## src/rtl/ram_responder_pkg.sv

```systemverilog
`default_nettype none
// ============================================================================
// Module   : ram_responder_pkg
// Purpose  : Shared widths, init value and FSM state type for ram_responder.
// Revision : 1.0
// ============================================================================
package ram_responder_pkg;

    localparam int DATA_W = 8;
    localparam int ADDR_W = 4;
    localparam int DEPTH  = 2 ** ADDR_W;

    localparam logic [DATA_W-1:0] INIT_VAL = 8'h00;

    typedef enum logic [0:0] {
        ST_INIT  = 1'b0,
        ST_READY = 1'b1
    } state_e;

endpackage : ram_responder_pkg
`default_nettype wire

```

## src/rtl/ram_array.sv

```systemverilog
`default_nettype none
// ============================================================================
// Module   : ram_array
// Purpose  : DEPTH x DATA_W storage, one write port, one registered read port
//            with write-first bypass.
// Revision : 1.0
// ============================================================================
module ram_array
    import ram_responder_pkg::*;
#(
    parameter int DATA_W = ram_responder_pkg::DATA_W,
    parameter int ADDR_W = ram_responder_pkg::ADDR_W,
    parameter int DEPTH  = ram_responder_pkg::DEPTH
) (
    input  logic              clk,
    input  logic              rst,
    input  logic              we_i,
    input  logic [ADDR_W-1:0] waddr_i,
    input  logic [DATA_W-1:0] wdata_i,
    input  logic              re_i,
    input  logic [ADDR_W-1:0] raddr_i,
    output logic [DATA_W-1:0] rdata_o
);

    logic [DATA_W-1:0] mem_q [DEPTH];
    logic [DATA_W-1:0] rdata_q;

    // Storage carries no reset; the top level overwrites it after every reset.
    always_ff @(posedge clk) begin
        if (rst && we_i) begin
            mem_q[waddr_i] <= wdata_i;
        end
    end

    always_ff @(posedge clk) begin
        if (!rst) begin
            rdata_q <= '0;
        end else if (re_i) begin
            rdata_q <= (we_i && (waddr_i == raddr_i)) ? wdata_i : mem_q[raddr_i];
        end
    end

    assign rdata_o = rdata_q;

endmodule : ram_array
`default_nettype wire

```

## src/rtl/ram_responder.sv

```systemverilog
`default_nettype none
// ============================================================================
// Module   : ram_responder
// Purpose  : Synchronous data-memory responder with self-clearing init after
//            reset, registered read data and a one-cycle read-valid pulse.
// Revision : 1.0
// ============================================================================
module ram_responder
    import ram_responder_pkg::*;
#(
    parameter int                DATA_W   = ram_responder_pkg::DATA_W,
    parameter int                ADDR_W   = ram_responder_pkg::ADDR_W,
    parameter int                DEPTH    = ram_responder_pkg::DEPTH,
    parameter logic [DATA_W-1:0] INIT_VAL = ram_responder_pkg::INIT_VAL
) (
    input  logic              clk,
    input  logic              rst,
    input  logic [ADDR_W-1:0] r_addr,
    input  logic              r_enable,
    output logic [DATA_W-1:0] r_data,
    output logic              r_valid,
    input  logic [DATA_W-1:0] w_data,
    input  logic [ADDR_W-1:0] w_addr,
    input  logic              w_enable,
    output logic              ready
);

    localparam logic [ADDR_W:0] C_LAST_WORD = (ADDR_W + 1)'(DEPTH - 1);

    state_e            state_q, state_d;
    logic [ADDR_W:0]   init_cnt_q, init_cnt_d;
    logic              r_valid_q;

    logic              arr_we;
    logic [ADDR_W-1:0] arr_waddr;
    logic [DATA_W-1:0] arr_wdata;
    logic              arr_re;

    always_ff @(posedge clk) begin
        if (!rst) begin
            state_q    <= ST_INIT;
            init_cnt_q <= '0;
            r_valid_q  <= 1'b0;
        end else begin
            state_q    <= state_d;
            init_cnt_q <= init_cnt_d;
            r_valid_q  <= arr_re;
        end
    end

    always_comb begin
        state_d    = state_q;
        init_cnt_d = init_cnt_q;
        case (state_q)
            ST_INIT: begin
                init_cnt_d = init_cnt_q + 1'b1;
                if (init_cnt_q == C_LAST_WORD) begin
                    state_d = ST_READY;
                end
            end
            ST_READY: begin
                state_d = ST_READY;
            end
            default: begin
                state_d = ST_INIT;
            end
        endcase
    end

    // While clearing, the init counter owns the write port and reads are blocked.
    always_comb begin
        arr_we    = 1'b0;
        arr_waddr = w_addr;
        arr_wdata = w_data;
        arr_re    = 1'b0;
        case (state_q)
            ST_INIT: begin
                arr_we    = 1'b1;
                arr_waddr = init_cnt_q[ADDR_W-1:0];
                arr_wdata = INIT_VAL;
            end
            ST_READY: begin
                arr_we = w_enable;
                arr_re = r_enable;
            end
            default: begin
                arr_we = 1'b0;
            end
        endcase
    end

    ram_array #(
        .DATA_W (DATA_W),
        .ADDR_W (ADDR_W),
        .DEPTH  (DEPTH)
    ) u_ram_array (
        .clk     (clk),
        .rst     (rst),
        .we_i    (arr_we),
        .waddr_i (arr_waddr),
        .wdata_i (arr_wdata),
        .re_i    (arr_re),
        .raddr_i (r_addr),
        .rdata_o (r_data)
    );

    assign r_valid = r_valid_q;
    assign ready   = (state_q == ST_READY);

endmodule : ram_responder
`default_nettype wire

```

## config.mk

```make
export PLATFORM = ihp-sg13g2
export DESIGN_NAME = ram_responder
export DESIGN_NICKNAME = d
export VERILOG_FILES = /design/src/rtl/ram_responder_pkg.sv /design/src/rtl/ram_array.sv /design/src/rtl/ram_responder.sv
export SDC_FILE = /design/constraint.sdc
export NUM_CORES = 1
export LEC_CHECK = 0
export ABC_AREA = 1
export BUFFER_PORTS_ARGS = -buffer_cell sg13g2_buf_2
export CAP_MARGIN = 20
export CORE_MARGIN = 24
export CORE_UTILIZATION = 45
export CTS_BUF_LIST = sg13g2_buf_16
export DETAILED_ROUTE_END_ITERATION = 7
export SLEW_MARGIN = 5
export SYNTH_ARGS = -nofsm -noshare
export SYNTH_HDL_FRONTEND = slang
export SYNTH_HIERARCHICAL = 1
export SYNTH_SLANG_ARGS = --single-unit
```

## constraint.sdc

```tcl
create_clock -name clk -period 1.6 [get_ports clk]
set_input_delay 0.4 -clock clk [delete_from_list [all_inputs] [get_ports clk]]
set_output_delay 0.4 -clock clk [all_outputs]
set_load 0.02 [all_outputs]
```

==> results of run 1 <==
[per-stage QoR]
stage	cells	util, %	setup WS [ns]
after global placement	1123	51.0	0.0171
after floorplan	1038	-	0.196
after CTS	1187	58.7	0.109
after global routing	1189	58.8	0.00738
after detailed placement	1123	51.0	0.00539
final	1189	58.8	0.129
[final timing paths]
check | startpoint | to | slack (ns) | cells past startpoint
worst max-delay path | ready | u_ram_array/mem_q[9][6] | 0.13 | 7
worst min-delay path | r_enable | r_valid | 0.28 | 3
worst max register to register | ready | u_ram_array/mem_q[9][6] | 0.13 | 7
worst min register to register | u_ram_array/mem_q[7][3] | u_ram_array/mem_q[7][3] | 0.28 | 2
[Yosys cell counts]
cell type | count | area [um2]
xor2_1 | 2 | 29.0
a21oi_1 | 36 | 327
nor2b_1 | 7 | 63.5
mux2_1 | 2 | 36.3
nor3_1 | 6 | 54.4
nor2b_2 | 2 | 25.4
nor2_2 | 1 | 10.9
nand2b_1 | 39 | 354
buf_1 | 16 | 116
buf_2 | 13 | 118
inv_4 | 1 | 10.9
nand2_1 | 200 | 1450
nand3_1 | 86 | 780
inv_2 | 2 | 14.5
tiehi | 2 | 14.5
dfrbpq_1 | 143 | 7010
nor2_1 | 20 | 145
a21o_1 | 1 | 12.7
o21ai_1 | 149 | 1350
buf_16 | 2 | 90.7
inv_8 | 1 | 18.1
buf_8 | 19 | 448
nand3b_1 | 6 | 76.2
buf_4 | 4 | 58.1
nand2_2 | 39 | 425
inv_1 | 94 | 512
nor3_2 | 4 | 65.3
[logic make-up after synthesis]
group	Yosys count	share of synthesized area, %
simple gates	410	25.3
compound gates	186	12.4
buf+inv	152	10.2
flops	143	51.5
xor+xnor	2	0.213
mux	2	0.267
other cells	2	0.107
[report_power, final]
group,switching (uW),internal [uW],total (uW)
Combinational,249,132,381
Clock,1530,4460,5990
Sequential,10.1,4890,4900
Total,1790,9480,11300
[worst register-to-register path: stages (launching register included)]
cell and delay (ns):
dfrbpq_1 0.25, nor2_2 0.16, a21o_1 0.19, inv_1 0.09, nor3_2 0.23, nand2_2 0.16, buf_2 0.16, o21ai_1 0.10
[area by class of cell]
| type | instances | area [um2] | share of cell area [%] |
|---|---|---|---|
| flip-flops and latches | 143 | 7010 | 40.3 |
| multi-input cells | 600 | 5210 | 30.0 |
| clock buffers | 49 | 2220 | 12.8 |
| repair buffers | 141 | 1270 | 7.31 |
| tie cells | 143 | 1040 | 5.97 |
| inverters | 98 | 555 | 3.19 |
| clock inverters | 15 | 81.6 | 0.470 |
[layer usage]
layer / GRT usage [%] / routed length, um / vias up
Metal1: - / - / 3424
Metal5: 0 / 61 / -
Metal4: 0 / 1050 / 3
Metal3: 12.5 / 12400 / 121
Metal2: 17.8 / 13100 / 2783
[registers in the layout, summed over array words and instances (netlist names)]
signal	count
init_cnt_q	5
r_valid	1
ready	1
u_ram_array/mem_q	128
u_ram_array/rdata_o	8
[repair_timing]
action,in CTS,in global routing
setup buffers,0,2
hold buffers,0,0
setup endpoints to repair,0,1
==> summary.md, run 1 <==
| Metric | Value |
|---|---|
| Status | `complete, but fails checks` |
| Failing checks | `max-fanout violations` |
| 1st-pass router iterations | `4` |
| Share of cells above drive strength 1 | `13.7%` |
| Number of I/O port buffers | `29` |
| Slew @ Worst Pin | `0.304 ns` |
| Top delay family on crit path | `simple AND/OR/NAND/NOR gates` |
| CTS tree | `done` |
| Syn Area/Cell | `15.2 um2` |
| Core region area | `29600 um2` |
| First-pass GRT wire length | `41.6 mm` |
| # fillers | `1576` |
| Fin nets | `1196` |
| Setup violators final | `0` |
| Critical path's slowest cell | `dfrbpq_1` |
| Critical Path Start Type | `register` |
| CP Cell Sequence | `nor2_2, a21o_1, inv_1, nor3_2, nand2_2, buf_2, o21ai_1` |
| Buf+Inv Stages, Crit Path | `2` |
| Count of cell types in the netlist | `27` |
| Fin crit share | `91.9%` |
| Initial antenna violation count | `0` |
| Initial core utilization | `46.1%` |
| Commonest non-fill, non-tap cell in the layout | `nand2_1` |
| Iteration-0 DRC count of the detailed router | `337` |
| Area Overhead vs Synth | `27.7%` |
| Top-Level Pins | `30` |
| WP data arrival | `1.62 ns` |
| Antenna Violating Nets Remaining | `0` |
| DIE AREA | `49300 um2` |
| Cell Rows | `45` |
| Total track usage | `7.43%` |
| Fmax | `0.680 GHz` |
| Avg WL per Cell | `22.4 um` |
| Hold Slack | `0.280 ns` |
| Tot Pwr | `11300 uW` |
| Via density | `5.32` |
| Max-fanout violation count | `1` |
| Max incr delay on CP | `0.25 ns` |
| Critical path peak fanout | `8` |
| TNS Setup | `0 ns` |
| WP data required | `1.75 ns` |
| Final wirelength | `26.6 mm` |
| CTS Sinks | `143` |
| Clk Latency, worst-skew pair | `0.29 ns` |
| Num CTS Buffers | `49` |
| Diodes inserted | `0` |
| Gr ovfl total | `0` |
| H-tree lvl count | `5` |
| Post_cts resized | `0` |
| WS Path Type | `register to register` |
| Most frequent cells in the layout | `nand2_1 (200), o21ai_1 (149), dfrbpq_1 (143), tiehi (143), inv_1 (109)` |
| Leakage power | `0.874 uW` |
| N_taps | `0` |
| Ys Warns | `4` |
| Clock root cell | `buf_16` |
| Final routed DRC violation total | `0` |
| Fin Clk Skew | `0.0135 ns` |
| Pwr dens | `649 nW/um2` |
| Die Wd | `222 um` |
| Dpl hpwl | `19.9 mm` |
| Peak supply drop | `12.4 mV` |
| Worst hold path type | `input port to register` |
| Clock Path Buffers | `3` |
| Die Y-Extent | `222 um` |
| Synth Register Bits | `143` |
| CP endpoint kind | `register` |
| Post-route cell area | `17400 um2` |
| Max-cap viol count | `0` |
| Final Max Tran Viols | `0` |
| Fin. Hold Viols | `0` |
| Mapped Area | `13600 um2` |
| Mapped Cells | `897` |
| RSZ-0062 raised after global routing | `false` |
| Via count | `6331` |
| Vias in the first global route | `6443` |
| Tmin final | `1.47 ns` |
| Largest net degree at the start of global routing | `17` |
| Sequential share of the synthesized area | `51.5%` |
| Placed inst area | `15100 um2` |
| Placer Congestion | `0.483` |
| Worst rel slew slack | `87.9%` |
| Reg clk slew, reported paths | `0.02 ns` |
(Power assumes the default switching activity.)
==> run 2: changes to the inputs <==
clock period = 1.51 ns   (was 1.6 ns; I/O delays follow)
==> run 2 against run 1 <==
The flow still finishes with violations (max-fanout violations). Wire length increased by 0.56%. First-iteration DRC count decreased by 34%. Register-to-register slack improved by 0.04 ns. Sequential power increased by 5.9%. Final cell count decreased by 0.17%. Setup slack improved by 0.037 ns. Count of clock-buffer cells in the layout unchanged. Core utilization increased by 0.50 points. Sequential share of layout area decreased by 0.33 points. Die area unchanged.
==> summary.md, run 2 (same netlist as run 1, synthesis figures left out) <==
| Metric | Value |
|---|---|
| Peak supply drop | `21.9 mV (was 12.4 mV)` |
| Critical Path Start Type | `register (unchanged)` |
| Reg-to-reg critical path startpoint | `ready (unchanged)` |
| Layout Cells excl Fill | `1187 (was 1189)` |
| Placer Congestion | `0.483 (about the same)` |
| Worst rel slew slack | `89.0% (was 87.9%)` |
| Commonest non-fill, non-tap cell in the layout | `nand2_1 (unchanged)` |
| Die Y-Extent | `222 um (unchanged)` |
| Reg2Reg Depth | `5 (was 7)` |
| R2r setup slk | `0.17 ns (was 0.13 ns)` |
| Critical path peak fanout | `8 (unchanged)` |
| Reg with most FFs | `u_ram_array/mem_q (unchanged)` |
| Setup violators final | `0 (unchanged)` |
| Dpl cells | `1123 (unchanged)` |
| Metal2 Use GR | `17.8% (unchanged)` |
| Final routed DRC violation total | `0 (unchanged)` |
| Status | `complete, but fails checks (unchanged)` |
| WP data required | `1.66 ns (was 1.75 ns)` |
| Most Used Layer, Global Route | `Metal2 (unchanged)` |
| Antenna Violating Nets Remaining | `0 (unchanged)` |
| HP Start | `r_enable (unchanged)` |
| Via count | `6269 (was 6331)` |
| Fin nets | `1194 (was 1196)` |
| Routing usage on Metal3 | `12.5% (about the same)` |
| TNS Setup | `0 ns (unchanged)` |
| Gr ovfl total | `0 (unchanged)` |
| Clk Latency, worst-skew pair | `0.29 ns (about the same)` |
| Final core occ | `59.3% (was 58.8%)` |
| Pwr dens | `684 nW/um2 (was 649 nW/um2)` |
| Diodes inserted | `0 (unchanged)` |
| Leakage power | `0.864 uW (was 0.874 uW)` |
| Cell Rows | `45 (unchanged)` |
| DIE AREA | `49300 um2 (unchanged)` |
| Core region area | `29600 um2 (unchanged)` |
| WS Path Type | `register to register (unchanged)` |
| Num CTS Buffers | `49 (unchanged)` |
| Largest net degree at the start of global routing | `17 (unchanged)` |
| 1st-pass router iterations | `4 (unchanged)` |
| Share of cells above drive strength 1 | `15.4% (was 13.7%)` |
| CTS Sinks | `143 (unchanged)` |
| RSZ-0062 raised after global routing | `false (unchanged)` |
| Max-fanout violation count | `1 (unchanged)` |
| Final Max Tran Viols | `0 (unchanged)` |
| Reg clk slew, reported paths | `0.02 ns (about the same)` |
| Die Wd | `222 um (unchanged)` |
| N_taps | `0 (unchanged)` |
| Clock Path Buffers | `3 (unchanged)` |
| Initial antenna violation count | `0 (unchanged)` |
| Most frequent cells in the layout | `nand2_1 (200), o21ai_1 (149), tiehi (143) (was nand2_1 (200), o21ai_1 (149), dfrbpq_1 (143), tiehi (143), inv_1 (109))` |
| Worst Hold Path Cells | `3 (unchanged)` |
| Vias in the first global route | `6459 (was 6443)` |
| Slew @ Worst Pin | `0.276 ns (was 0.304 ns)` |
| Area Overhead vs Synth | `28.7% (was 27.7%)` |
| Initial core utilization | `46.1% (unchanged)` |
| Worst hold path type | `input port to register (unchanged)` |
| Max-cap viol count | `0 (unchanged)` |
| Fmax | `0.744 GHz (was 0.680 GHz)` |
| Iteration-0 DRC count of the detailed router | `223 (was 337)` |
| CTS tree | `done (unchanged)` |
| Clock root cell | `buf_16 (unchanged)` |
| Number of I/O port buffers | `29 (unchanged)` |
| Hold EP | `r_valid (unchanged)` |
| Final wirelength | `26.8 mm (was 26.6 mm)` |
| Dpl hpwl | `20.0 mm (was 19.9 mm)` |
| CP endpoint kind | `register (unchanged)` |
| Avg WL per Cell | `22.6 um (was 22.4 um)` |
| Fin Clk Skew | `0.00634 ns (was 0.0135 ns)` |
| Worst R2R End | `u_ram_array/mem_q[5][3] (was u_ram_array/mem_q[9][6])` |
| Via density | `5.28 (was 5.32)` |
| Fin. Hold Viols | `0 (unchanged)` |
| Top-Level Pins | `30 (unchanged)` |
| H-tree lvl count | `5 (unchanged)` |
| Max reg flops | `128 (unchanged)` |
| Metal4 usage | `0% (unchanged)` |
| Failing checks | `max-fanout violations (unchanged)` |
| First-pass GRT wire length | `41.6 mm (about the same)` |
| Fin crit share | `89.0% (was 91.9%)` |
| Hold Buf Count CTS | `0 (unchanged)` |
| Tmin final | `1.34 ns (was 1.47 ns)` |
| Total track usage | `7.43% (about the same)` |
| WP data arrival | `1.50 ns (was 1.62 ns)` |
[run 2: changes by cell type in the layout (fill, tap and decap cells not counted)]
| cell | delta |
|---|---|
| buf_1 | -18 |
| buf_2 | +7 |
| buf_8 | +5 |
| buf_4 | +3 |
| a21o_1 | -1 |
| a21o_2 | +1 |
| buf_16 | +1 |
| dfrbpq_1 | -1 |
| dfrbpq_2 | +1 |
| inv_1 | -1 |
| inv_2 | +1 |
| mux2_1 | -1 |
| mux2_2 | +1 |
[run 2: cell type report]
type / count / area (um2)
fill: 1596 / 12000
sequential: 143 / 7010
multi-input combinational: 600 / 5210
clock buffer: 49 / 2220
timing repair buffer: 139 / 1410
tie: 143 / 1040
inverter: 98 / 557
clock inverter: 15 / 81.6
[run 2: where the power goes]
| group | internal [uW] | switching [uW] |
|---|---|---|
| combinational | 157 | 267 |
| sequential | 5180 | 10.4 |
| clock | 4720 | 1650 |
[run 2: worst max path at each step]
stage	startpoint	to	slack, ns	depth (start not counted)
final	ready	u_ram_array/mem_q[5][3]	0.17	5
after global routing	init_cnt_q[1]	u_ram_array/mem_q[7][7]	0.05	7
after CTS	ready	u_ram_array/mem_q[5][3]	0.09	6
after detailed placement	r_addr[2]	u_ram_array/rdata_o[1]	0.004	10
after global placement	r_addr[2]	u_ram_array/rdata_o[1]	0.009	10
after floorplan	ready	u_ram_array/mem_q[10][2]	0.11	8
[run 2: per-stage QoR]
stage | instance area [um2] | total power (uW) | setup slack, ns | hold slack, ns
floorplan | 14600 | 5510 | 0.106 | 0.265
global placement | 15200 | 5630 | 0.00939 | 0.275
detailed placement | 15200 | 5640 | 0.00404 | 0.279
CTS | 17500 | 12000 | 0.0875 | 0.233
global route | 17500 | 12300 | 0.0543 | 0.239
finish | 17500 | 12000 | 0.166 | 0.259
[run 2: layer usage]
| metal | wire length, um | part of all wire [%] | up-vias |
|---|---|---|---|
| Metal5 | 0 | 0 | - |
| Metal4 | 455 | 1.7 | 0 |
| Metal3 | 12500 | 47 | 75 |
| Metal2 | 13800 | 52 | 2778 |
| Metal1 | - | - | 3416 |
[run 2: timing repair]
action / CTS / global route
setup endpoints to repair: 0 / 12
setup buffers: 0 / 0
gates resized for setup: 0 / 4
[run 2: worst max-delay path, cell delays in order, from the launching register on]
cell	delay (ns)
dfrbpq_2	0.22
mux2_1	0.26
nor2b_1	0.29
nand2_2	0.20
buf_4	0.15
o21ai_1	0.08
==> run 3: changes to the inputs <==
PLACE_DENSITY = 0.7   (was unset)
==> run 3 against run 2 <==
The run still ends with max-fanout violations unresolved. Core utilization rose by 0.15 points. Final cell count rose by 0.67%. Combinational power barely moved. First-iteration DRC count rose by 45%. Non-clock buffer count rose by 8. Critical path type unchanged. Wire length rose by 1.0%. Die area did not move.
==> summary.md, run 3 (same netlist as run 1, synthesis figures left out) <==
| Metric | Value |
|---|---|
| Cell Rows | `45 (unchanged)` |
| Final Max Tran Viols | `0 (unchanged)` |
| Iteration-0 DRC count of the detailed router | `323 (was 223)` |
| WP data required | `1.66 ns (about the same)` |
| Status | `complete, but fails checks (unchanged)` |
| Leakage power | `0.866 uW (was 0.864 uW)` |
| Area Overhead vs Synth | `29.1% (was 28.7%)` |
| Die Wd | `222 um (unchanged)` |
| Via count | `6527 (was 6269)` |
| Slew @ Worst Pin | `0.287 ns (was 0.276 ns)` |
| Placer Congestion | `0.480 (was 0.483)` |
| Avg WL per Cell | `22.6 um (about the same)` |
| Vias in the first global route | `6439 (was 6459)` |
| Critical path peak fanout | `7 (was 8)` |
| Top-Level Pins | `30 (unchanged)` |
| Clock root cell | `buf_16 (unchanged)` |
| Metal4 wire length | `1.24 mm (was 455 um)` |
| 1st-pass router iterations | `4 (unchanged)` |
| TNS Setup | `0 ns (unchanged)` |
| Diodes inserted | `0 (unchanged)` |
| Die Y-Extent | `222 um (unchanged)` |
| Reg clk slew, reported paths | `0.02 ns (about the same)` |
| Gr ovfl total | `0 (unchanged)` |
| Hold Buf Count CTS | `0 (unchanged)` |
| CP endpoint kind | `register (unchanged)` |
| Critical path's slowest cell | `nor3_2 (was nor2b_1)` |
| Final wirelength | `27.1 mm (was 26.8 mm)` |
| Share of cells above drive strength 1 | `15.2% (was 15.4%)` |
| Clk Latency, worst-skew pair | `0.29 ns (about the same)` |
| Setup violators final | `0 (unchanged)` |
| WS Path Type | `register to register (unchanged)` |
| Fin nets | `1202 (was 1194)` |
| Antenna Violating Nets Remaining | `0 (unchanged)` |
| First-pass GRT wire length | `41.8 mm (was 41.6 mm)` |
| Worst rel slew slack | `88.6% (was 89.0%)` |
| Multi-input logic area | `5210 um2 (about the same)` |
| Storage element area | `7010 um2 (about the same)` |
| WL Metal2 | `13.4 mm (was 13.8 mm)` |
| Fin. Hold Viols | `0 (unchanged)` |
| Failing checks | `max-fanout violations (unchanged)` |
| Fin Clk Skew | `0.0122 ns (was 0.00634 ns)` |
| CTS tree | `done (unchanged)` |
| Most frequent cells in the layout | `nand2_1 (200), o21ai_1 (149), dfrbpq_1 (143), tiehi (143), inv_1 (109) (was nand2_1 (200), o21ai_1 (149), tiehi (143))` |
| # fillers | `1570 (was 1596)` |
| CP Cell Sequence | `buf_4, nor2_2, a21o_1, nor3_2, nand2_2, buf_1, o21ai_1 (was mux2_1, nor2b_1, nand2_2, buf_4, o21ai_1)` |
| Num CTS Buffers | `49 (unchanged)` |
| Initial core utilization | `46.1% (unchanged)` |
| Final routed DRC violation total | `0 (unchanged)` |
| Dpl hpwl | `20.2 mm (was 20.0 mm)` |
| DIE AREA | `49300 um2 (unchanged)` |
| Dpl cells | `1129 (was 1123)` |
| Top delay family on crit path | `simple AND/OR/NAND/NOR gates (unchanged)` |
| Max-fanout violation count | `1 (unchanged)` |
| Fmax | `0.703 GHz (was 0.744 GHz)` |
| Critical Path Start Type | `register (unchanged)` |
| Max-cap viol count | `0 (unchanged)` |
| Fin crit share | `94.1% (was 89.0%)` |
| Clock Path Buffers | `3 (unchanged)` |
| WP data arrival | `1.57 ns (was 1.50 ns)` |
| Layout Cells excl Fill | `1195 (was 1187)` |
| Largest net degree at the start of global routing | `17 (unchanged)` |
| Max incr delay on CP | `0.26 ns (was 0.29 ns)` |
| Pwr dens | `681 nW/um2 (was 684 nW/um2)` |
| Worst hold path type | `input port to register (unchanged)` |
| Number of I/O port buffers | `29 (unchanged)` |
| Reg with most FFs | `u_ram_array/mem_q (unchanged)` |
| CTS Sinks | `143 (unchanged)` |
| Placed inst area | `15200 um2 (about the same)` |
| Initial antenna violation count | `0 (unchanged)` |
| Buf+Inv Stages, Crit Path | `2 (was 1)` |
| Commonest non-fill, non-tap cell in the layout | `nand2_1 (unchanged)` |
| Via density | `5.46 (was 5.28)` |
| Max reg flops | `128 (unchanged)` |
| Tmin final | `1.42 ns (was 1.34 ns)` |
| Core region area | `29600 um2 (unchanged)` |
| Total track usage | `7.48% (was 7.43%)` |
| H-tree lvl count | `5 (unchanged)` |
| RSZ-0062 raised after global routing | `false (unchanged)` |
| DR WL Metal3 | `12.4 mm (was 12.5 mm)` |
| N_taps | `0 (unchanged)` |
| Peak supply drop | `9.33 mV (was 21.9 mV)` |
| Final core occ | `59.4% (was 59.3%)` |
| Post-route cell area | `17600 um2 (was 17500 um2)` |
## run 3: cell count changes in the layout (fill, tap and decap cells not counted)
cell,change
dfrbpq_2,-1
buf_8,-1
dfrbpq_1,+1
buf_16,-1
buf_4,+7
buf_2,-3
inv_1,+1
inv_2,-1
buf_1,+6
a21o_2,-1
a21o_1,+1
## run 3: per-layer routing
metal / global-route usage [%] / vias up / part of all wire (%)
Metal4: 0.162 / 0 / 4.6
Metal5: 0 / - / 0
Metal1: - / 3445 / -
Metal2: 18.0 / 2900 / 50
Metal3: 12.3 / 182 / 46
## run 3: layout make-up
cell class              instances  share of cell area [%]
repair buffers                147                    8.30
flip-flops and latches        143                    39.9
clock inverters                15                   0.465
clock buffers                  49                    12.6
multi-input cells             600                    29.6
inverters                      98                    3.16
tie cells                     143                    5.91
## run 3: tightest hold or removal path, cell delays in order
cell	delay, ns
buf_2	0.06
nand2_1	0.05
nor2_1	0.03
## run 3: path summary, 6_finish.rpt
kind / cells after the start / startpoint / slack (ns) / to
min reg2reg: 2 / u_ram_array/mem_q[2][0] / 0.28 / u_ram_array/mem_q[2][0]
max reg2reg: 7 / ready / 0.09 / u_ram_array/mem_q[12][6]
max: 7 / ready / 0.09 / u_ram_array/mem_q[12][6]
min: 3 / r_enable / 0.26 / r_valid
## run 3: what timing repair did
| item | CTS | global route |
|---|---|---|
| endpoints found under the hold margin | 0 | 0 |
| setup buffers | 0 | 2 |
| endpoints found under the setup margin | 0 | 46 |
| gates resized for setup | 0 | 2 |
## run 3: metrics by stage
stage               setup slack, ns  hold WS [ns]  power [uW]
global placement            0.00627         0.275        5630
floorplan                     0.106         0.265        5510
CTS                          0.0569         0.252       12000
detailed placement           -0.157         0.278        5630
finish                       0.0884         0.255       12000
global route                0.00343         0.211       12300
## run 3: power by group
group	internal (uW)	switching (uW)	total (uW)
registers	5180	11.0	5190
clock network	4720	1620	6340
logic	155	271	426
